The PDK used here is IHP SG13G2 with a modified .lib file: the timing, capacitance and power values were changed, while the .lef, .gds and wire RC files are unchanged. All results below are for the modified .lib, and differ from what the original PDK gives.

File: config.mk
export PLATFORM = ihp-sg13g2
export DESIGN_NAME = shift_reg_univ
export DESIGN_NICKNAME = d
export VERILOG_FILES = /design/src/rtl/shift_reg_pkg.sv /design/src/rtl/shift_step.sv /design/src/rtl/shift_reg_univ.sv
export SDC_FILE = /design/constraint.sdc
export NUM_CORES = 1
export LEC_CHECK = 0
export BUFFER_PORTS_ARGS = -buffer_cell sg13g2_buf_2
export CAP_MARGIN = 20
export CORE_MARGIN = 35
export CORE_UTILIZATION = 35
export CTS_CLUSTER_DIAMETER = 120
export CTS_CLUSTER_SIZE = 5
export DETAILED_ROUTE_END_ITERATION = 10
export LIB_FILES = /design/modified/sg13g2_stdcell_typ_1p20V_25C.lib
export SETUP_SLACK_MARGIN = 0.5
export SLEW_MARGIN = 15
export SYNTH_ARGS = -nofsm -noshare
export SYNTH_HDL_FRONTEND = slang
export SYNTH_SLANG_ARGS = --single-unit
File: constraint.sdc
create_clock -name clk -period 1.8 [get_ports clk]
set_clock_uncertainty 0.15 [all_clocks]
set_input_delay 0.27 -clock clk [delete_from_list [all_inputs] [get_ports clk]]
set_output_delay 0.27 -clock clk [all_outputs]
set_load 0.005 [all_outputs]
File: src/rtl/shift_reg_pkg.sv
// Shared types for the universal shift register: operation codes and FSM states.
package shift_reg_pkg;

   typedef enum logic [2:0] {
      MODE_NOP  = 3'b000,
      MODE_SLL  = 3'b001,
      MODE_SRL  = 3'b010,
      MODE_LOAD = 3'b011,
      MODE_ROL  = 3'b100,
      MODE_ROR  = 3'b101,
      MODE_ASR  = 3'b110,
      MODE_CLR  = 3'b111
   } mode_e;

   typedef enum logic {
      ST_IDLE  = 1'b0,
      ST_SHIFT = 1'b1
   } state_e;

endpackage

File: src/rtl/shift_step.sv
// Combinational single-step datapath: one bit of shift or rotate plus the bit that leaves.
module shift_step
   import shift_reg_pkg::*;
#(
   parameter int WIDTH = 8
) (
   input  logic [WIDTH-1:0] data,
   input  mode_e            mode,
   input  logic             serial_in,
   output logic [WIDTH-1:0] next_data,
   output logic             out_bit
);

   // Non-shifting codes pass the data through; the FSM never steps with them.
   always_comb begin
      next_data = data;
      out_bit   = 1'b0;
      case (mode)
         MODE_SLL: begin
            next_data = {data[WIDTH-2:0], serial_in};
            out_bit   = data[WIDTH-1];
         end
         MODE_SRL: begin
            next_data = {serial_in, data[WIDTH-1:1]};
            out_bit   = data[0];
         end
         MODE_ROL: begin
            next_data = {data[WIDTH-2:0], data[WIDTH-1]};
            out_bit   = data[WIDTH-1];
         end
         MODE_ROR: begin
            next_data = {data[0], data[WIDTH-1:1]};
            out_bit   = data[0];
         end
         MODE_ASR: begin
            next_data = {data[WIDTH-1], data[WIDTH-1:1]};
            out_bit   = data[0];
         end
         default: begin
            next_data = data;
            out_bit   = 1'b0;
         end
      endcase
   end

endmodule

File: src/rtl/shift_reg_univ.sv
// Universal shift register: single-cycle load/clear/nop, multi-cycle shift and rotate
// sequenced one bit per enabled edge by a two-state FSM.
module shift_reg_univ
   import shift_reg_pkg::*;
#(
   parameter int WIDTH = 8,
   parameter int CNT_W = $clog2(WIDTH) + 1
) (
   input  logic             clk,
   input  logic             reset,
   input  logic             enable,
   input  logic             cmd_valid,
   output logic             cmd_ready,
   input  logic [2:0]       cmd_mode,
   input  logic [CNT_W-1:0] cmd_count,
   input  logic [WIDTH-1:0] data_in,
   input  logic             serial_in,
   output logic [WIDTH-1:0] data_out,
   output logic             serial_out,
   output logic             busy,
   output logic             done
);

   state_e           state_q, state_d;
   mode_e            mode_q, mode_d;
   logic [CNT_W-1:0] cnt_q, cnt_d;
   logic [WIDTH-1:0] data_q, data_d;
   logic             sout_q, sout_d;
   logic             done_q, done_d;

   logic [WIDTH-1:0] stepData;
   logic             stepBit;
   logic [CNT_W-1:0] cntSat;
   mode_e            cmdMode;

   assign cmdMode = mode_e'(cmd_mode);
   assign cntSat  = (cmd_count > CNT_W'(WIDTH)) ? CNT_W'(WIDTH) : cmd_count;

   shift_step #(.WIDTH(WIDTH)) u_step (
      .data      (data_q),
      .mode      (mode_q),
      .serial_in (serial_in),
      .next_data (stepData),
      .out_bit   (stepBit)
   );

   always_ff @(posedge clk or negedge reset) begin
      if (!reset) begin
         state_q <= ST_IDLE;
         mode_q  <= MODE_NOP;
         cnt_q   <= '0;
         data_q  <= '0;
         sout_q  <= 1'b0;
         done_q  <= 1'b0;
      end else begin
         state_q <= state_d;
         mode_q  <= mode_d;
         cnt_q   <= cnt_d;
         data_q  <= data_d;
         sout_q  <= sout_d;
         done_q  <= done_d;
      end
   end

   // With enable low every register keeps its value, including a pending done pulse.
   always_comb begin
      state_d = state_q;
      mode_d  = mode_q;
      cnt_d   = cnt_q;
      data_d  = data_q;
      sout_d  = sout_q;
      done_d  = done_q;
      if (enable) begin
         done_d = 1'b0;
         case (state_q)
            ST_IDLE: begin
               if (cmd_valid) begin
                  case (cmdMode)
                     MODE_LOAD: begin
                        data_d = data_in;
                        done_d = 1'b1;
                     end
                     MODE_CLR: begin
                        data_d = '0;
                        done_d = 1'b1;
                     end
                     MODE_NOP: done_d = 1'b1;
                     default: begin
                        if (cntSat == '0) begin
                           done_d = 1'b1;
                        end else begin
                           mode_d  = cmdMode;
                           cnt_d   = cntSat;
                           state_d = ST_SHIFT;
                        end
                     end
                  endcase
               end
            end
            ST_SHIFT: begin
               data_d = stepData;
               sout_d = stepBit;
               cnt_d  = cnt_q - 1'b1;
               if (cnt_q == CNT_W'(1)) begin
                  state_d = ST_IDLE;
                  done_d  = 1'b1;
               end
            end
            default: state_d = ST_IDLE;
         endcase
      end
   end

   assign data_out   = data_q;
   assign serial_out = sout_q;
   assign done       = done_q;
   assign busy       = (state_q == ST_SHIFT);
   assign cmd_ready  = (state_q == ST_IDLE);

endmodule

File: ihp-sg13g2_excerpts/config.mk
# Excerpt of ihp-sg13g2/config.mk
# A value set with ?= is a default, which the design's own settings replace.
export DONT_USE_CELLS += \
sg13g2_lgcp_1 \
sg13g2_sighold \
sg13g2_slgcp_1 \
sg13g2_dfrbp_2
export IO_PLACER_V ?= Metal2
export IO_PLACER_H ?= Metal3
export CORE_MARGIN ?= 17.5
export PLACE_DENSITY ?= 0.65
export MIN_ROUTING_LAYER    ?= Metal2
export MAX_ROUTING_LAYER    ?= Metal5
File: ihp-sg13g2_excerpts/tech.lef
# Excerpt of ihp-sg13g2/lef/sg13g2_tech.lef
LAYER Metal1
  TYPE ROUTING ;
  DIRECTION HORIZONTAL ;
  PITCH 0.42 ;
  WIDTH 0.16 ;
END Metal1
LAYER Metal2
  TYPE ROUTING ;
  DIRECTION VERTICAL ;
  PITCH 0.48 ;
  WIDTH 0.20 ;
END Metal2
LAYER Metal3
  TYPE ROUTING ;
  DIRECTION HORIZONTAL ;
  PITCH 0.42 ;
  WIDTH 0.20 ;
END Metal3
LAYER Metal4
  TYPE ROUTING ;
  DIRECTION VERTICAL ;
  PITCH 0.48 ;
  WIDTH 0.20 ;
END Metal4
LAYER Metal5
  TYPE ROUTING ;
  DIRECTION HORIZONTAL ;
  PITCH 0.42 ;
  WIDTH 0.20 ;
END Metal5
# Excerpt of ihp-sg13g2/lef/sg13g2_stdcell.lef
SITE CoreSite
  CLASS CORE ;
  SIZE 0.48 BY 3.78 ;
END CoreSite
File: ihp-sg13g2_excerpts/setRC.tcl
# Excerpt of ihp-sg13g2/setRC.tcl
# Resistance in kohm and capacitance in pF, per um of wire. Final timing uses extracted values instead.
set_layer_rc -layer Metal2 -resistance 2.53519E-03 -capacitance 1.69121E-04
set_layer_rc -layer Metal3 -resistance 1.54329E-03 -capacitance 1.82832E-04
set_layer_rc -layer Metal4 -resistance 6.31424E-04 -capacitance 1.66454E-04
set_layer_rc -layer Metal5 -resistance 6.84051E-04 -capacitance 8.57431E-05
set_wire_rc -signal -resistance 2.07259E-03 -capacitance 1.73072E-04
set_wire_rc -clock -resistance 2.48603E-03 -capacitance 1.44812E-04
File: ihp-sg13g2_excerpts/modified/cells.lib
/* modified .lib: these are not the original PDK's values */
/* An excerpt, not the whole library; the values are the modified ones that the flow read. It holds,
   for a selection of cell families, the type with the most instances after synthesis (run 1). It
   also covers part of the worst setup path after layout (run 1). Some of that path's arcs have
   their delay table, with only the index points near the path's slews and loads. Of an arc's
   conditions, only those that set its delay on the path are kept. Further tables are examples, with
   their first few index points only. Everything else is left out. */
/* /design/modified/sg13g2_stdcell_typ_1p20V_25C.lib (modified) */
library (sg13g2_stdcell_typ_1p20V_25C) {
  delay_model : table_lookup;
  capacitive_load_unit (1,pf);
  leakage_power_unit : "1pW";
  time_unit : "1ns";
  voltage_unit : "1V";
  input_threshold_pct_fall : 50;
  input_threshold_pct_rise : 50;
  nom_voltage : 1.2;
  output_threshold_pct_fall : 50;
  output_threshold_pct_rise : 50;
  slew_lower_threshold_pct_fall : 20;
  slew_lower_threshold_pct_rise : 20;
  slew_upper_threshold_pct_fall : 80;
  slew_upper_threshold_pct_rise : 80;
  power_lut_template (POWER_7x7ds1) {
    variable_1 : input_transition_time;
    variable_2 : total_output_net_capacitance;
  }
  lu_table_template (TIMING_DELAY_7x7ds1) {
    variable_1 : input_net_transition;
    variable_2 : total_output_net_capacitance;
  }
  power_lut_template (passive_POWER_7x1ds1) {
    variable_1 : input_transition_time;
  }
  cell (sg13g2_a21o_1) {
    area : 12.7008;
    cell_leakage_power : 134.552;
    pin (X) {
      direction : "output";
      function : "((A1*A2)+B1)";
    }
    pin (A1) {
      direction : "input";
      capacitance : 0.00385896;
      rise_capacitance : 0.00384817;
      fall_capacitance : 0.00386977;
    }
    pin (A2) {
      direction : "input";
      capacitance : 0.00398642;
      rise_capacitance : 0.00404897;
      fall_capacitance : 0.00392386;
    }
    pin (B1) {
      direction : "input";
      capacitance : 0.00373691;
      rise_capacitance : 0.00382826;
      fall_capacitance : 0.00364558;
    }
  }
  cell (sg13g2_a221oi_1) {
    area : 14.5152;
    pin (Y) {
      direction : "output";
      function : "!((A1*A2)+(B1*B2)+C1)";
      timing () {
        related_pin : "A1";
        timing_sense : negative_unate;
        timing_type : combinational;
        when : "(A2 * B1 * !B2 * !C1)";
        cell_rise (TIMING_DELAY_7x7ds1) {
          index_1 ("0.0186, 0.0966");
          index_2 ("0.001, 0.0234");
          values ( \
            "0.103586, 0.298129", \
            "0.131083, 0.327666" \
          );
        }
      }
    }
    pin (A1) {
      direction : "input";
      capacitance : 0.0042125;
      rise_capacitance : 0.00417657;
      fall_capacitance : 0.00424843;
    }
    pin (A2) {
      direction : "input";
      capacitance : 0.00426351;
      rise_capacitance : 0.00433208;
      fall_capacitance : 0.00419495;
    }
    pin (B1) {
      direction : "input";
      capacitance : 0.00415283;
      rise_capacitance : 0.00414102;
      fall_capacitance : 0.00416465;
    }
    pin (B2) {
      direction : "input";
      capacitance : 0.00428924;
      rise_capacitance : 0.00438106;
      fall_capacitance : 0.00419743;
    }
    pin (C1) {
      direction : "input";
      capacitance : 0.00405538;
      rise_capacitance : 0.00416539;
      fall_capacitance : 0.00394537;
    }
  }
  cell (sg13g2_and4_1) {
    area : 14.5152;
    cell_leakage_power : 106.336;
    pin (X) {
      direction : "output";
      function : "(A*B*C*D)";
      timing () {
        related_pin : "A";
        timing_sense : positive_unate;
        timing_type : combinational;
        cell_rise (TIMING_DELAY_7x7ds1) {
          index_1 ("0.0186, 0.0966, 0.174");
          index_2 ("0.001, 0.0234, 0.039");
          values ( \
            "0.154745, 0.267444, 0.329416", \
            "0.19565, 0.309282, 0.371144", \
            "0.229058, 0.343937, 0.406212" \
          );
        }
      }
    }
    pin (A) {
      direction : "input";
      capacitance : 0.00239347;
      rise_capacitance : 0.00237996;
      fall_capacitance : 0.00240697;
    }
    pin (B) {
      direction : "input";
      capacitance : 0.00252075;
      rise_capacitance : 0.00255556;
      fall_capacitance : 0.00248592;
    }
    pin (C) {
      direction : "input";
      capacitance : 0.0025161;
      rise_capacitance : 0.00256032;
      fall_capacitance : 0.00247188;
    }
    pin (D) {
      direction : "input";
      capacitance : 0.00252414;
      rise_capacitance : 0.00257789;
      fall_capacitance : 0.00247038;
    }
  }
  cell (sg13g2_buf_1) {
    area : 7.2576;
    pin (X) {
      direction : "output";
      function : "A";
      timing () {
        related_pin : "A";
        timing_sense : positive_unate;
        timing_type : combinational;
        cell_fall (TIMING_DELAY_7x7ds1) {
          index_1 ("0.0186, 0.0966");
          index_2 ("0.001, 0.0234");
          values ( \
            "0.0505904, 0.103575", \
            "0.082062, 0.136451" \
          );
        }
      }
    }
    pin (A) {
      direction : "input";
      capacitance : 0.00224076;
      rise_capacitance : 0.0022698;
      fall_capacitance : 0.00221171;
    }
  }
  cell (sg13g2_buf_2) {
    area : 9.072;
    pin (X) {
      direction : "output";
      function : "A";
      timing () {
        related_pin : "A";
        timing_sense : positive_unate;
        timing_type : combinational;
        cell_fall (TIMING_DELAY_7x7ds1) {
          index_1 ("0.0966, 0.174");
          index_2 ("0.001, 0.0468");
          values ( \
            "0.0934356, 0.153743", \
            "0.116335, 0.178471" \
          );
        }
      }
    }
    pin (A) {
      direction : "input";
      capacitance : 0.00259307;
      rise_capacitance : 0.00263637;
      fall_capacitance : 0.00254976;
    }
  }
  cell (sg13g2_buf_4) {
    area : 14.5152;
    pin (X) {
      direction : "output";
      function : "A";
      timing () {
        related_pin : "A";
        timing_sense : positive_unate;
        timing_type : combinational;
        cell_rise (TIMING_DELAY_7x7ds1) {
          index_1 ("0.0186, 0.0966, 0.174");
          index_2 ("0.001, 0.0936");
          values ( \
            "0.0680282, 0.140613", \
            "0.10806, 0.18178", \
            "0.136386, 0.212481" \
          );
        }
      }
    }
    pin (A) {
      direction : "input";
      capacitance : 0.00366513;
      rise_capacitance : 0.00382061;
      fall_capacitance : 0.00350966;
    }
  }
  cell (sg13g2_buf_8) {
    area : 23.5872;
    cell_leakage_power : 284.003;
    pin (X) {
      direction : "output";
      function : "A";
      internal_power () {
        related_pin : "A";
        rise_power (POWER_7x7ds1) {
          index_1 ("0.0186, 0.0966");
          index_2 ("0.001, 0.1872, 0.312");
          values ( \
            "0.0380132, 0.0423607, 0.0425806", \
            "0.0372644, 0.0402727, 0.0413129" \
          );
        }
      }
    }
    pin (A) {
      direction : "input";
      capacitance : 0.00848012;
      rise_capacitance : 0.00862176;
      fall_capacitance : 0.00833849;
    }
  }
  cell (sg13g2_dfrbpq_1) {
    area : 48.9888;
    cell_leakage_power : 280.784;
    pin (Q) {
      direction : "output";
      function : "IQ";
      timing () {
        related_pin : "CLK";
        timing_sense : non_unate;
        timing_type : rising_edge;
        cell_rise (TIMING_DELAY_7x7ds1) {
          index_1 ("0.0186, 0.0966, 0.174");
          index_2 ("0.001, 0.0234, 0.039");
          values ( \
            "0.164128, 0.232634, 0.278116", \
            "0.203577, 0.272687, 0.318291", \
            "0.23053, 0.299513, 0.345105" \
          );
        }
      }
    }
    pin (CLK) {
      direction : "input";
      capacitance : 0.00362828;
      rise_capacitance : 0.00388985;
      fall_capacitance : 0.00332312;
      internal_power () {
        rise_power (passive_POWER_7x1ds1) {
          index_1 ("0.0186, 0.0966");
          values ( \
            "0.0113782, 0.0109803" \
          );
        }
      }
    }
    pin (D) {
      direction : "input";
      capacitance : 0.0018597;
      rise_capacitance : 0.00184648;
      fall_capacitance : 0.00187293;
    }
    pin (RESET_B) {
      direction : "input";
      capacitance : 0.00666352;
      rise_capacitance : 0.00667653;
      fall_capacitance : 0.00665268;
    }
    ff (IQ,IQN) {
      clear : "RESET_B'";
      clocked_on : "CLK";
      next_state : "D";
    }
  }
  cell (sg13g2_inv_1) {
    area : 5.4432;
    cell_leakage_power : 27.0914;
    pin (Y) {
      direction : "output";
      function : "!(A)";
      timing () {
        related_pin : "A";
        timing_sense : negative_unate;
        timing_type : combinational;
        cell_rise (TIMING_DELAY_7x7ds1) {
          index_1 ("0.0186, 0.0966");
          index_2 ("0.001, 0.0234");
          values ( \
            "0.0207703, 0.0857459", \
            "0.0402317, 0.128653" \
          );
        }
      }
    }
    pin (A) {
      direction : "input";
      capacitance : 0.00389973;
      rise_capacitance : 0.00397011;
      fall_capacitance : 0.00382937;
    }
  }
  cell (sg13g2_mux2_1) {
    area : 18.144;
    cell_leakage_power : 221.705;
    pin (X) {
      direction : "output";
      function : "(!S*A0)+(S*A1)";
      internal_power () {
        related_pin : "S";
        rise_power (POWER_7x7ds1) {
          index_1 ("0.0186, 0.0966");
          index_2 ("0.001, 0.0234, 0.039");
          values ( \
            "0.0150674, 0.0156992, 0.0157449", \
            "0.0149158, 0.0155156, 0.0156125" \
          );
        }
      }
    }
    pin (A0) {
      direction : "input";
      capacitance : 0.00375374;
      rise_capacitance : 0.00381106;
      fall_capacitance : 0.00369641;
    }
    pin (A1) {
      direction : "input";
      capacitance : 0.00389422;
      rise_capacitance : 0.00395132;
      fall_capacitance : 0.00383713;
    }
    pin (S) {
      direction : "input";
      capacitance : 0.00681792;
      rise_capacitance : 0.0068804;
      fall_capacitance : 0.00675544;
    }
  }
  cell (sg13g2_mux2_2) {
    area : 19.9584;
    pin (X) {
      direction : "output";
      function : "(!S*A0)+(S*A1)";
      timing () {
        related_pin : "S";
        timing_sense : negative_unate;
        timing_type : combinational;
        when : "(A0 * !A1)";
        cell_fall (TIMING_DELAY_7x7ds1) {
          index_1 ("0.0186, 0.0966");
          index_2 ("0.001, 0.0468");
          values ( \
            "0.23994, 0.357831", \
            "0.289975, 0.408245" \
          );
        }
      }
    }
    pin (A0) {
      direction : "input";
      capacitance : 0.00374231;
      rise_capacitance : 0.00379559;
      fall_capacitance : 0.00368901;
    }
    pin (A1) {
      direction : "input";
      capacitance : 0.00388161;
      rise_capacitance : 0.00393509;
      fall_capacitance : 0.00382814;
    }
    pin (S) {
      direction : "input";
      capacitance : 0.00680694;
      rise_capacitance : 0.00686961;
      fall_capacitance : 0.00674426;
    }
  }
  cell (sg13g2_nand2b_1) {
    area : 9.072;
    cell_leakage_power : 54.0196;
    pin (Y) {
      direction : "output";
      function : "!(!A_N*B)";
    }
    pin (A_N) {
      direction : "input";
      capacitance : 0.00224218;
      rise_capacitance : 0.0022721;
      fall_capacitance : 0.00221226;
    }
    pin (B) {
      direction : "input";
      capacitance : 0.00302537;
      rise_capacitance : 0.00314371;
      fall_capacitance : 0.00290704;
    }
  }
  cell (sg13g2_nand4_1) {
    area : 10.8864;
    pin (Y) {
      direction : "output";
      function : "!(A*B*C*D)";
      timing () {
        related_pin : "D";
        timing_sense : negative_unate;
        timing_type : combinational;
        cell_fall (TIMING_DELAY_7x7ds1) {
          index_1 ("0.0186, 0.0966");
          index_2 ("0.001, 0.0234, 0.039");
          values ( \
            "0.126094, 0.396553, 0.582827", \
            "0.165367, 0.440777, 0.6276" \
          );
        }
      }
    }
    pin (A) {
      direction : "input";
      capacitance : 0.00287103;
      rise_capacitance : 0.00290247;
      fall_capacitance : 0.00283958;
    }
    pin (B) {
      direction : "input";
      capacitance : 0.00301034;
      rise_capacitance : 0.00310698;
      fall_capacitance : 0.00291369;
    }
    pin (C) {
      direction : "input";
      capacitance : 0.00302907;
      rise_capacitance : 0.00313842;
      fall_capacitance : 0.00291972;
    }
    pin (D) {
      direction : "input";
      capacitance : 0.00299934;
      rise_capacitance : 0.00312127;
      fall_capacitance : 0.00287742;
    }
  }
  cell (sg13g2_nor3_1) {
    area : 9.072;
    cell_leakage_power : 54.1979;
    pin (Y) {
      direction : "output";
      function : "!(A+B+C)";
      timing () {
        related_pin : "A";
        timing_sense : negative_unate;
        timing_type : combinational;
        cell_rise (TIMING_DELAY_7x7ds1) {
          index_1 ("0.0186, 0.0966, 0.174");
          index_2 ("0.001, 0.0234");
          values ( \
            "0.0806049, 0.289382", \
            "0.107457, 0.318133", \
            "0.123765, 0.340917" \
          );
        }
      }
    }
    pin (A) {
      direction : "input";
      capacitance : 0.00373362;
      rise_capacitance : 0.00368296;
      fall_capacitance : 0.00378426;
    }
    pin (B) {
      direction : "input";
      capacitance : 0.0037476;
      rise_capacitance : 0.00373569;
      fall_capacitance : 0.00375953;
    }
    pin (C) {
      direction : "input";
      capacitance : 0.00359446;
      rise_capacitance : 0.00369046;
      fall_capacitance : 0.00349846;
    }
  }
  cell (sg13g2_o21ai_1) {
    area : 9.072;
    cell_leakage_power : 74.7176;
    pin (Y) {
      direction : "output";
      function : "!((A1+A2)*B1)";
      timing () {
        related_pin : "A1";
        timing_sense : negative_unate;
        timing_type : combinational;
        cell_rise (TIMING_DELAY_7x7ds1) {
          index_1 ("0.0186, 0.0966, 0.174");
          index_2 ("0.001, 0.0234");
          values ( \
            "0.101599, 0.339913", \
            "0.144929, 0.389169", \
            "0.173104, 0.431323" \
          );
        }
      }
    }
    pin (A1) {
      direction : "input";
      capacitance : 0.00445045;
      rise_capacitance : 0.00457272;
      fall_capacitance : 0.00432817;
    }
    pin (A2) {
      direction : "input";
      capacitance : 0.00440959;
      rise_capacitance : 0.00465635;
      fall_capacitance : 0.00416283;
    }
    pin (B1) {
      direction : "input";
      capacitance : 0.00423671;
      rise_capacitance : 0.0043555;
      fall_capacitance : 0.00411792;
    }
  }
  cell (sg13g2_or3_1) {
    area : 12.7008;
    cell_leakage_power : 90.223;
    pin (X) {
      direction : "output";
      function : "(A+B+C)";
      timing () {
        related_pin : "A";
        timing_sense : positive_unate;
        timing_type : combinational;
        cell_rise (TIMING_DELAY_7x7ds1) {
          index_1 ("0.0186, 0.0966, 0.174");
          index_2 ("0.001, 0.0234");
          values ( \
            "0.0581008, 0.118977", \
            "0.0948978, 0.156129", \
            "0.119915, 0.182129" \
          );
        }
      }
    }
    pin (A) {
      direction : "input";
      capacitance : 0.00259423;
      rise_capacitance : 0.00260481;
      fall_capacitance : 0.00258366;
    }
    pin (B) {
      direction : "input";
      capacitance : 0.00252763;
      rise_capacitance : 0.00256438;
      fall_capacitance : 0.00249088;
    }
    pin (C) {
      direction : "input";
      capacitance : 0.00240308;
      rise_capacitance : 0.00249939;
      fall_capacitance : 0.00230678;
    }
  }
}
(results with the modified .lib)
Use of the excerpt's cells after synthesis (run 1) --
Cells by type:
- dfrbpq_1 | number 18, area of all instances 881.8 um^2
- inv_1 | number 16, area of all instances 87.1 um^2
- mux2_1 | number 9, area of all instances 163.3 um^2
- nor3_1 | number 9, area of all instances 81.6 um^2
- o21ai_1 | number 8, area of all instances 72.6 um^2
- a21o_1 | number 7, area of all instances 88.9 um^2
- mux2_2 | number 6, area of all instances 119.8 um^2
- buf_8 | number 5, area of all instances 117.9 um^2
- a221oi_1 | number 5, area of all instances 72.6 um^2
- or3_1 | number 4, area of all instances 50.8 um^2
- nand2b_1 | number 4, area of all instances 36.3 um^2
- buf_1 | number 3, area of all instances 21.8 um^2
- and4_1 | number 2, area of all instances 29.0 um^2
- buf_2 | number 2, area of all instances 18.1 um^2
- nand4_1 | number 1, area of all instances 10.9 um^2
- types not in the excerpt (13) | number 45, area of all instances 464.3 um^2
- total | number 144, area of all instances 2316.8 um^2

Worst setup path after layout (run 1), arc by arc --
Extracted parasitics: loads include the wires, and delays are computed at the effective capacitance, not at the whole load.
Launch: kind input to register, input arrival 0.2700 ns
Arc by arc:
- buf_16 | timing arc A -> X, edges rise -> rise, input wire delay 0.0006 ns, input transition 0.0012 ns, output load 0.0136 pF, arc delay 0.0481 ns, arrival at the output 0.3187 ns
- nand4_1 | timing arc D -> Y, edges rise -> fall, input wire delay 0.0001 ns, input transition 0.0159 ns, output load 0.0032 pF, arc delay 0.1511 ns, arrival at the output 0.4698 ns
- buf_2 | timing arc A -> X, edges fall -> fall, input wire delay 0.0000 ns, input transition 0.1125 ns, output load 0.0102 pF, arc delay 0.1102 ns, arrival at the output 0.5801 ns
- buf_1 | timing arc A -> X, edges fall -> fall, input wire delay 0.0002 ns, input transition 0.0298 ns, output load 0.0060 pF, arc delay 0.0671 ns, arrival at the output 0.6473 ns
- a221oi_1 | timing arc A1 -> Y, edges fall -> rise, input wire delay 0.0001 ns, input transition 0.0272 ns, output load 0.0084 pF, arc delay 0.1712 ns, arrival at the output 0.8186 ns
- buf_4 | timing arc A -> X, edges rise -> rise, input wire delay 0.0002 ns, input transition 0.1657 ns, output load 0.0668 pF, arc delay 0.1866 ns, arrival at the output 1.0053 ns
- mux2_2 | timing arc S -> X, edges rise -> fall, input wire delay 0.0007 ns, input transition 0.0811 ns, output load 0.0092 pF, arc delay 0.3011 ns, arrival at the output 1.3071 ns
- a21o_1 | timing arc B1 -> X, edges fall -> fall, input wire delay 0.0001 ns, input transition 0.0687 ns, output load 0.0065 pF, arc delay 0.1230 ns, arrival at the output 1.4302 ns
End of the path: arrival time 1.4303 ns, data required time 1.7138 ns, slack 0.2835 ns

(results with the modified .lib)
==> impl_metrics.ini, run 1 <==
[outcome]
status = finished, final reports clean

[pwr]
cell_internal_pwr_mw = 1.69
swShare_pct = 30.4
vdd_ir_drop_max_mv = 4.20
p_per_area_nw_per_um2 = 804
leakagePower_nw = 109
seqPwrFrac_pct = 39.3
p_clk_share_pct = 10.8
combPwrFrac_pct = 49.8
total_power_mw = 2.43
netSwitchingPower_mw = 0.740

[logic_synthesis]
avgSynthCellArea_sq_um = 16.1
synth-simple-area-share_pct = 21.9
synth-compound-area-share_pct = 15.7
synth_area_sq_um = 2320
synth_ff_type = dfrbpq_1
syn-num-nets = 164
synth_most_common_cell = dfrbpq_1
synth_cell_types = 28
synth_area_leaders = dfrbpq_1 (38%), mux2_1 (7.0%), mux2_2 (5.2%)
synthMuxAreaShare_pct = 13.9
synth_comb_area_leader = simple AND/OR/NAND/NOR gates
ys_seq_area_share_pct = 38.1
ys_warn_count = 1
ys_ff_latch = 18
synth_xor_area_share_pct = 0
synth_top_area_share_pct = 38.1
yosysTopAreaCell = dfrbpq_1
syn-instance-count = 144
ys_top_cells_by_count = dfrbpq_1 (18), inv_1 (16), mux2_1 (9), nor3_1 (9), o21ai_1 (8)

[sta]
rsz0062_at_grt = yes
drv_fanout = 0
hold_ws_ps = 168
fmax_mhz = 659
fin_tns_setup_ps = 0
slew_headroom_pct = 86.4
finalCritPeriodShare_pct = 84.2
layout_setup_ws_ps = 284
worst_pin_slew_ps = 341
finalHoldViolations = 0
fin_crit_ps = 1520
slew_violations = 0
setup_viol = 0

[finish]
fin_util_pct = 49.3
ff_latch_area_sq_um = 885
fin_nets = 231
post-route-cell-area_sq_um = 3030
multi_input_area_sq_um = 1220
areaGrowthSynthToFinish_pct = 30.6
diodes = 0
fill_cells = 364
fin_cells = 211
drive_gt1_share_pct = 32.2

[worst_setup_path]
critical_path_class = input port to flip-flop
required_ps = 1710
crit_arrival_ps = 1430
rr_startpoint = mode_q[1]$_DFFE_PN0P_
crit_path_start = enable
critPathLaunchType = input port
cp_max_fo = 8
critPathCaptureType = flip-flop

[cts]
htree_levels = 2
cts_buffers = 5
max-clock-path-buffers = 2
cts.clk_slew.worst_paths_ps = 50
root_buffer = buf_4
clk_latency_ps = 190
clock_sinks = 18
cts_tree = built

[detailed_routing]
routedWlPerCell_um = 28.6
wl_metal2_um = 3240
vias_per_cell = 6.14
detail-route-antenna-nets = 0
route.detailed.drc = 0
drt_iter0_drc = 81
via_count = 1296
wirelength_um = 6030
dr.pass1.iters = 4
wl_metal4_um = 295
wl_metal3_um = 2490

[placed_design]
dp.cells = 179
globalplace.congestion = 0.508
post_dp_cell_area_sq_um = 2570
dp_slack_ps = 145
hpwl_um = 4270
port_buffers = 31

[floorplan]
nWellTaps = 0
die_h_um = 151
dieArea_sq_um = 22900
coreArea_sq_um = 6130
num_rows = 20
ios = 32
start_util_pct = 37.8
die_w_um = 151

[grt]
grt_usage_pct = 3.35
grt_pass1_wl_um = 8620
grt-busiest-layer = Metal2
grt_max_degree = 9
grt_overflow = 0
grtUsagemetal2_pct = 8.72
grt_pass1_vias = 1244
use_metal3_pct = 5.08
grt_use_metal4_pct = 0
antenna_found_initial = 0

[flow_run]
maxCapViolCount = 0

[min_path]
hold_class = input port to asynchronous set/reset pin
## path summary, 6_finish.rpt
path                       slack [ps]                 endpoint  cells past startpoint
setup / recovery                  280  data_out[6]$_DFFE_PN0P_                      8
min in group clk                  170    mode_q[1]$_DFFE_PN0P_                      3
hold reg to reg                   170   serial_out$_DFFE_PN0P_                      2
setup reg to reg                  300  data_out[6]$_DFFE_PN0P_                      7
hold / removal                    170  data_out[2]$_DFFE_PN0P_                      1
max in group asynchronous        1010    mode_q[0]$_DFFE_PN0P_                      2
## cells by family after synthesis
family	after synthesis
compound gates	33
buf+inv	26
mux	16
flops	18
simple gates	51
## worst max-delay path, cell delays in order
cell and delay [ps]:
buf_16 50, nand4_1 150, buf_2 110, buf_1 70, a221oi_1 170, buf_4 190
mux2_2 300, a21o_1 120
## state kept, by name (all words and copies together), names as in the netlist
signal      flops
busy            1
cnt_q           4
data_out        8
done            1
mode_q          3
serial_out      1
## layout make-up
type,instances,area share [%]
flip-flops and latches,18,29.3
clock buffers,7,3.36
inverters,16,2.94
repair buffers,70,24.2
multi-input cells,100,40.2
## power groups by stage
stage               Sequential, mW  Combinational [mW]  Clock [mW]
floorplan                    0.915               0.930           0
global placement             0.953                1.05           0
detailed placement           0.958                1.08           0
CTS                          0.955                1.15       0.272
global route                 0.977                1.30       0.289
finish                       0.957                1.21       0.263
## repair_timing
item / in CTS / in global routing
hold buffers: 0 / 0
gates resized for setup: 11 / 13
setup endpoints to repair: 16 / 17
setup buffers: 19 / 6
pin swaps: 6 / 7
## cell usage in the layout (no fill, tap or decap)
master and instances:
nand2b_1 4, and3_1 2, nand2_1 4, dfrbpq_2 2, and2_2 2, nand3b_1 2, mux2_2 6, inv_2 1
nor2b_1 5, nor2_2 1, a21oi_1 7, a221oi_1 5, nor3_1 9, and4_1 2, and2_1 1, a21o_1 7
buf_1 24, or3_1 4, nand4_1 1, or2_1 3, nor2_1 6, o21ai_1 8, a22oi_1 6, buf_4 9
nor4_2 3, dfrbpq_1 16, mux4_1 1, buf_2 38, nor4_1 2, buf_8 4, mux2_1 9, inv_1 15
buf_16 2
## routing by layer
layer	share of wire (%)	up-vias
Metal1	-	669
Metal2	54	580
Metal3	41	47
Metal4	4.9	0
Metal5	0	-
No activity file was read; power rests on OpenSTA's default activity.
==> inputs of run 2 (changes only) <==
==> constraint.sdc (replaced) <==
create_clock -name clk -period 1.3 [get_ports clk]
set_clock_uncertainty 0.15 [all_clocks]
set_input_delay 0.195 -clock clk [delete_from_list [all_inputs] [get_ports clk]]
set_output_delay 0.195 -clock clk [all_outputs]
set_load 0.005 [all_outputs]
(results with the modified .lib)
==> run 2 against run 1 <==
The flow now finishes with violations (setup timing). Wire length is 1.1% higher. Count of clock-buffer cells in the layout fell by 1. Cell count rose by 8.1%. Worst hold slack worse by 75 ps. Power is 61% higher. Clock power rose by 21%. Sequential share of layout area down 3.6 points. Via count up 3.5%. Sequential cell count unchanged. Sequential power is 40% higher. Final area rose by 17%. Critical path depth is 3 lower. Critical path type is now flip-flop to flip-flop. Largest cell class unchanged. Largest power group unchanged.
==> impl_metrics.ini, run 2 (synthesis gave the netlist of run 1 again) <==
[cts]
htree_levels = 2
cts.clk_slew.worst_paths_ps = 50
root_buffer = buf_4
max-clock-path-buffers = 2
cts_tree = built
postCtsHoldBufs = 0
cts_buffers = 5
clock_sinks = 18
clk_latency_ps = 190

[floorplan]
die_w_um = 151
start_util_pct = 37.8
die_h_um = 151
ios = 32
coreArea_sq_um = 6130
nWellTaps = 0
dieArea_sq_um = 22900
num_rows = 20

[detailed_routing]
via_count = 1342
wl_metal3_um = 2380
routedWlPerCell_um = 26.8
detail-route-antenna-nets = 0
vias_per_cell = 5.89
route.detailed.drc = 0
wirelength_um = 6100
dr.pass1.iters = 4
wl_metal4_um = 117
drt_iter0_drc = 74
wl_metal2_um = 3610

[worst_setup_path]
critPathLaunchType = flip-flop
crit_path_start = mode_q[1]$_DFFE_PN0P_
cpPeakStageDelay_ps = 270
critPathTopFamily = compound AO/OA/AOI/OAI gates
cp_num_buf_inv = 1
rr_startpoint = mode_q[1]$_DFFE_PN0P_
required_ps = 1220
crit_arrival_ps = 1290
cp_max_fo = 6
critPathCaptureType = flip-flop
critical_path_class = flip-flop to flip-flop
crit_chain = nand2b_1, o21ai_1, buf_4, mux2_1, a21o_1
crit_slowest_cell = mux2_1

[min_path]
hold_class = input port to flip-flop
hp-start = data_in[0]

[placed_design]
port_buffers = 31
hpwl_um = 4730
dp_slack_ps = -217
globalplace.congestion = 0.504

[pwr]
cell_internal_pwr_mw = 2.77
p_clk_share_pct = 8.1
combPwrFrac_pct = 57.7
netSwitchingPower_mw = 1.16
total_power_mw = 3.93
p_per_area_nw_per_um2 = 1110
vdd_ir_drop_max_mv = 11.5
seqPwrFrac_pct = 34.2
leakagePower_nw = 98.1
swShare_pct = 29.5

[outcome]
violations = setup timing
status = finished with violations

[sta]
layout_setup_ws_ps = -70.1
drv_fanout = 0
worst_pin_slew_ps = 227
slew_violations = 0
finalCritPeriodShare_pct = 105
setup_viol = 6
fin_crit_ps = 1370
fin_tns_setup_ps = -331
rsz0062_at_grt = yes
fmax_mhz = 730
finalHoldViolations = 0
slew_headroom_pct = 90.9

[finish]
areaGrowthSynthToFinish_pct = 52.5
layout_common_cells = buf_2 (36), buf_1 (28), inv_1 (15), buf_8 (15), dfrbpq_2 (13)
final_common_cell = buf_2
largest_reg_flops = 8
diodes = 0
drive_gt1_share_pct = 44.3
fin_nets = 247

[grt]
antenna_found_initial = 0
grt_usage_pct = 3.46
grt_max_degree = 9
grt_pass1_vias = 1326
grt_pass1_wl_um = 9040
grt_overflow = 0

[flow_run]
maxCapViolCount = 0
==> run 2: changes by cell type in the layout (fill, tap and decap cells not counted), moves of 4 or more <==
| cell | delta |
|---|---|
| dfrbpq_1 | -11 |
| dfrbpq_2 | +11 |
| buf_1 | +4 |
| buf_8 | +11 |
==> run 2: worst paths after layout <==
path / to / slack (ps) / cells after the start
min in group asynchronous: data_out[4]$_DFFE_PN0P_ / 120 / 1
setup / recovery: data_out[6]$_DFFE_PN0P_ / -70 / 5
hold / removal: data_out[0]$_DFFE_PN0P_ / 90 / 3
setup reg to reg: data_out[6]$_DFFE_PN0P_ / -70 / 5
hold reg to reg: serial_out$_DFFE_PN0P_ / 230 / 3
max in group asynchronous: data_out[5]$_DFFE_PN0P_ / 590 / 2
==> run 2: layout make-up <==
cell class | instances | area [sq um]
inverters | 16 | 120
multi-input cells | 100 | 1270
clock inverters | 2 | 10.9
flip-flops and latches | 18 | 905
repair buffers | 86 | 1150
fillers | 338 | 2600
clock buffers | 6 | 79.8
==> run 2: power groups by stage <==
stage / clock, mW / sequential (mW) / combinational [mW]
CTS: 0.321 / 1.34 / 2.04
floorplan: 0 / 1.28 / 1.32
global placement: 0 / 1.29 / 1.61
detailed placement: 0 / 1.29 / 1.66
global route: 0.340 / 1.36 / 2.40
finish: 0.318 / 1.34 / 2.27
==> run 2: worst register-to-register path: stages (launching register included) <==
cell and delay [ps]:
dfrbpq_1 190, nand2b_1 160, o21ai_1 190, buf_4 170, mux2_1 270, a21o_1 130
==> run 2: per-layer routing <==
metal   global-route usage [%]  part of all wire (%)  vias up
Metal2                    9.17                    59      611
Metal5                       0                     0        -
Metal1                       -                     -      700
Metal3                    5.09                    39       31
Metal4                       0                   1.9        0
==> run 2: repair_timing <==
item / CTS / global route
endpoints found under the setup margin: 30 / 30
setup buffers: 11 / 5
pin swaps: 14 / 7
gates resized for setup: 49 / 22
==> run 2: through the flow <==
| stage | hold WS [ps] | utilization, % | cells | area (sq um) |
|---|---|---|---|---|
| 3_5_place_dp | 160 | 45.9 | 204 | 2810 |
| 4_1_cts | 93.5 | 54.4 | 223 | 3340 |
| 5_1_grt | 97.5 | 57.6 | 228 | 3530 |
| 3_3_place_gp | 158 | 45.9 | 204 | 2810 |
| 2_1_floorplan | 147 | - | 144 | 2380 |
| 6_report | 93.4 | 57.6 | 228 | 3530 |
==> inputs of run 3 (changes only) <==
==> constraint.sdc (replaced) <==
create_clock -name clk -period 1.7 [get_ports clk]
set_clock_uncertainty 0.15 [all_clocks]
set_input_delay 0.255 -clock clk [delete_from_list [all_inputs] [get_ports clk]]
set_output_delay 0.255 -clock clk [all_outputs]
set_load 0.005 [all_outputs]
(results with the modified .lib)
==> run 3 against run 2 <==
The flow now finishes without violations. Critical path depth is 6 higher. Via count fell by 3.3%. Sequential cell count stayed put. First-iteration DRC count grew 2.7%. Core utilization decreased by 7.5 points. Power down 35%. Die area unchanged. Global-route usage barely moved. Register-to-register slack gained 340 ps. Maximum frequency fell by 4.4%. Critical endpoint is now data_out[7]$_DFFE_PN0P_.
==> impl_metrics.ini, run 3 (synthesis gave the netlist of run 1 again) <==
[worst_setup_path]
crit_arrival_ps = 1350
critical_path_class = flip-flop to flip-flop
critPathLaunchType = flip-flop
cpPeakStageDelay_ps = 200
r2r_setup_slack_ps = 270
crit_slowest_cell = dfrbpq_1
cp_max_fo = 2
crit_chain = nand2b_1, buf_1, buf_1, buf_1, buf_1, buf_1, buf_1, buf_1, a221oi_1, or3_1, a22oi_1
required_ps = 1610
crit_path_frequent_cell = buf_1
critPathTopFamily = buffers and inverters
cp_num_buf_inv = 7
critPathCaptureType = flip-flop

[detailed_routing]
routedWlPerCell_um = 27.3
wirelength_um = 5860
wl_metal3_um = 2450
detail-route-antenna-nets = 0
dr.pass1.iters = 4
via_count = 1298
route.detailed.drc = 0
drt_iter0_drc = 76
wl_metal4_um = 216
vias_per_cell = 6.04
wl_metal2_um = 3190

[placed_design]
hpwl_um = 4440
globalplace.congestion = 0.501
post_dp_cell_area_sq_um = 2580
dp_slack_ps = 2.75
port_buffers = 31

[pwr]
total_power_mw = 2.56
vdd_ir_drop_max_mv = 10.6
p_per_area_nw_per_um2 = 833
leakagePower_nw = 108

[finish]
areaGrowthSynthToFinish_pct = 32.7
post-route-cell-area_sq_um = 3080
fin_nets = 234
fin_util_pct = 50.1
largest_reg_flops = 8
drive_gt1_share_pct = 31.6
diodes = 0
layout_common_cells = buf_2 (34), buf_1 (31), inv_1 (17), dfrbpq_1 (16)
final_common_cell = buf_2

[floorplan]
num_rows = 20
die_w_um = 151
ios = 32
dieArea_sq_um = 22900
coreArea_sq_um = 6130
start_util_pct = 37.8
die_h_um = 151
nWellTaps = 0

[cts]
max-clock-path-buffers = 2
root_buffer = buf_4
clk_latency_ps = 190
cts_buffers = 5
htree_levels = 2
cts_tree = built
clock_sinks = 18
cts.clk_slew.worst_paths_ps = 50

[grt]
antenna_found_initial = 0
grt_pass1_wl_um = 9130
grt_pass1_vias = 1341
grt_max_degree = 9
grt_overflow = 0
grt_usage_pct = 3.47

[sta]
drv_fanout = 0
fin_crit_ps = 1430
rsz0062_at_grt = yes
finalHoldViolations = 0
finalCritPeriodShare_pct = 84.3
fin_tns_setup_ps = 0
layout_setup_ws_ps = 267
worst_pin_slew_ps = 259
slew_headroom_pct = 89.7
fmax_mhz = 698
setup_viol = 0
slew_violations = 0

[flow_run]
maxCapViolCount = 0

[outcome]
status = finished, final reports clean

[min_path]
hold_class = input port to flip-flop
-- run 3: changes by cell type in the layout (fill, tap and decap cells not counted), sizes merged --
cell and change:
buf -13
-- run 3: routing by layer --
| metal | GRT usage (%) | share of wire [%] | vias to the layer above |
|---|---|---|---|
| Metal1 | - | - | 673 |
| Metal3 | 5.48 | 42 | 46 |
| Metal2 | 8.68 | 54 | 579 |
| Metal5 | 0 | 0 | - |
| Metal4 | 0.0375 | 3.7 | 0 |
-- run 3: report_power, final --
part,switching (mW),total [mW],internal (mW)
sequential,0.142,1.02,0.874
combinational,0.534,1.30,0.767
clock,0.122,0.244,0.122
-- run 3: area by class of cell --
class / count / area (sq um)
clock buffers: 6 / 79.8
multi-input cells: 100 / 1240
repair buffers: 73 / 767
fillers: 362 / 3060
flip-flops and latches: 18 / 885
clock inverters: 2 / 10.9
inverters: 16 / 92.5
-- run 3: repair_timing --
| action | in CTS | in global routing |
|---|---|---|
| gates resized for setup | 18 | 14 |
| endpoints found under the hold margin | 0 | 0 |
| pin swaps | 8 | 5 |
| hold buffers | 0 | 0 |
| setup endpoints to repair | 16 | 18 |
| setup buffers | 27 | 0 |
| gates cloned | 0 | 0 |
-- run 3: worst min-delay path, delay by kind of cell --
kind	cells	cell delay (ps)
AOI/OAI and AO/OA	1	70
and+or+nand+nor	1	50
buffers and inverters	1	60
-- run 3: metrics by stage --
step	cells	hold slack [ps]
finish	215	130
global route	215	127
CTS	215	122
detailed placement	180	159
global placement	180	154
floorplan	144	153
-- run 3: final timing paths --
path | start | endpoint | depth (start not counted)
min | cmd_mode[1] | mode_q[1]$_DFFE_PN0P_ | 3
max reg2reg | mode_q[1]$_DFFE_PN0P_ | data_out[7]$_DFFE_PN0P_ | 11
max | mode_q[1]$_DFFE_PN0P_ | data_out[7]$_DFFE_PN0P_ | 11
min reg2reg | serial_out$_DFFE_PN0P_ | serial_out$_DFFE_PN0P_ | 2
min in group asynchronous | reset | done$_DFFE_PN0P_ | 1
max in group asynchronous | reset | mode_q[0]$_DFFE_PN0P_ | 2
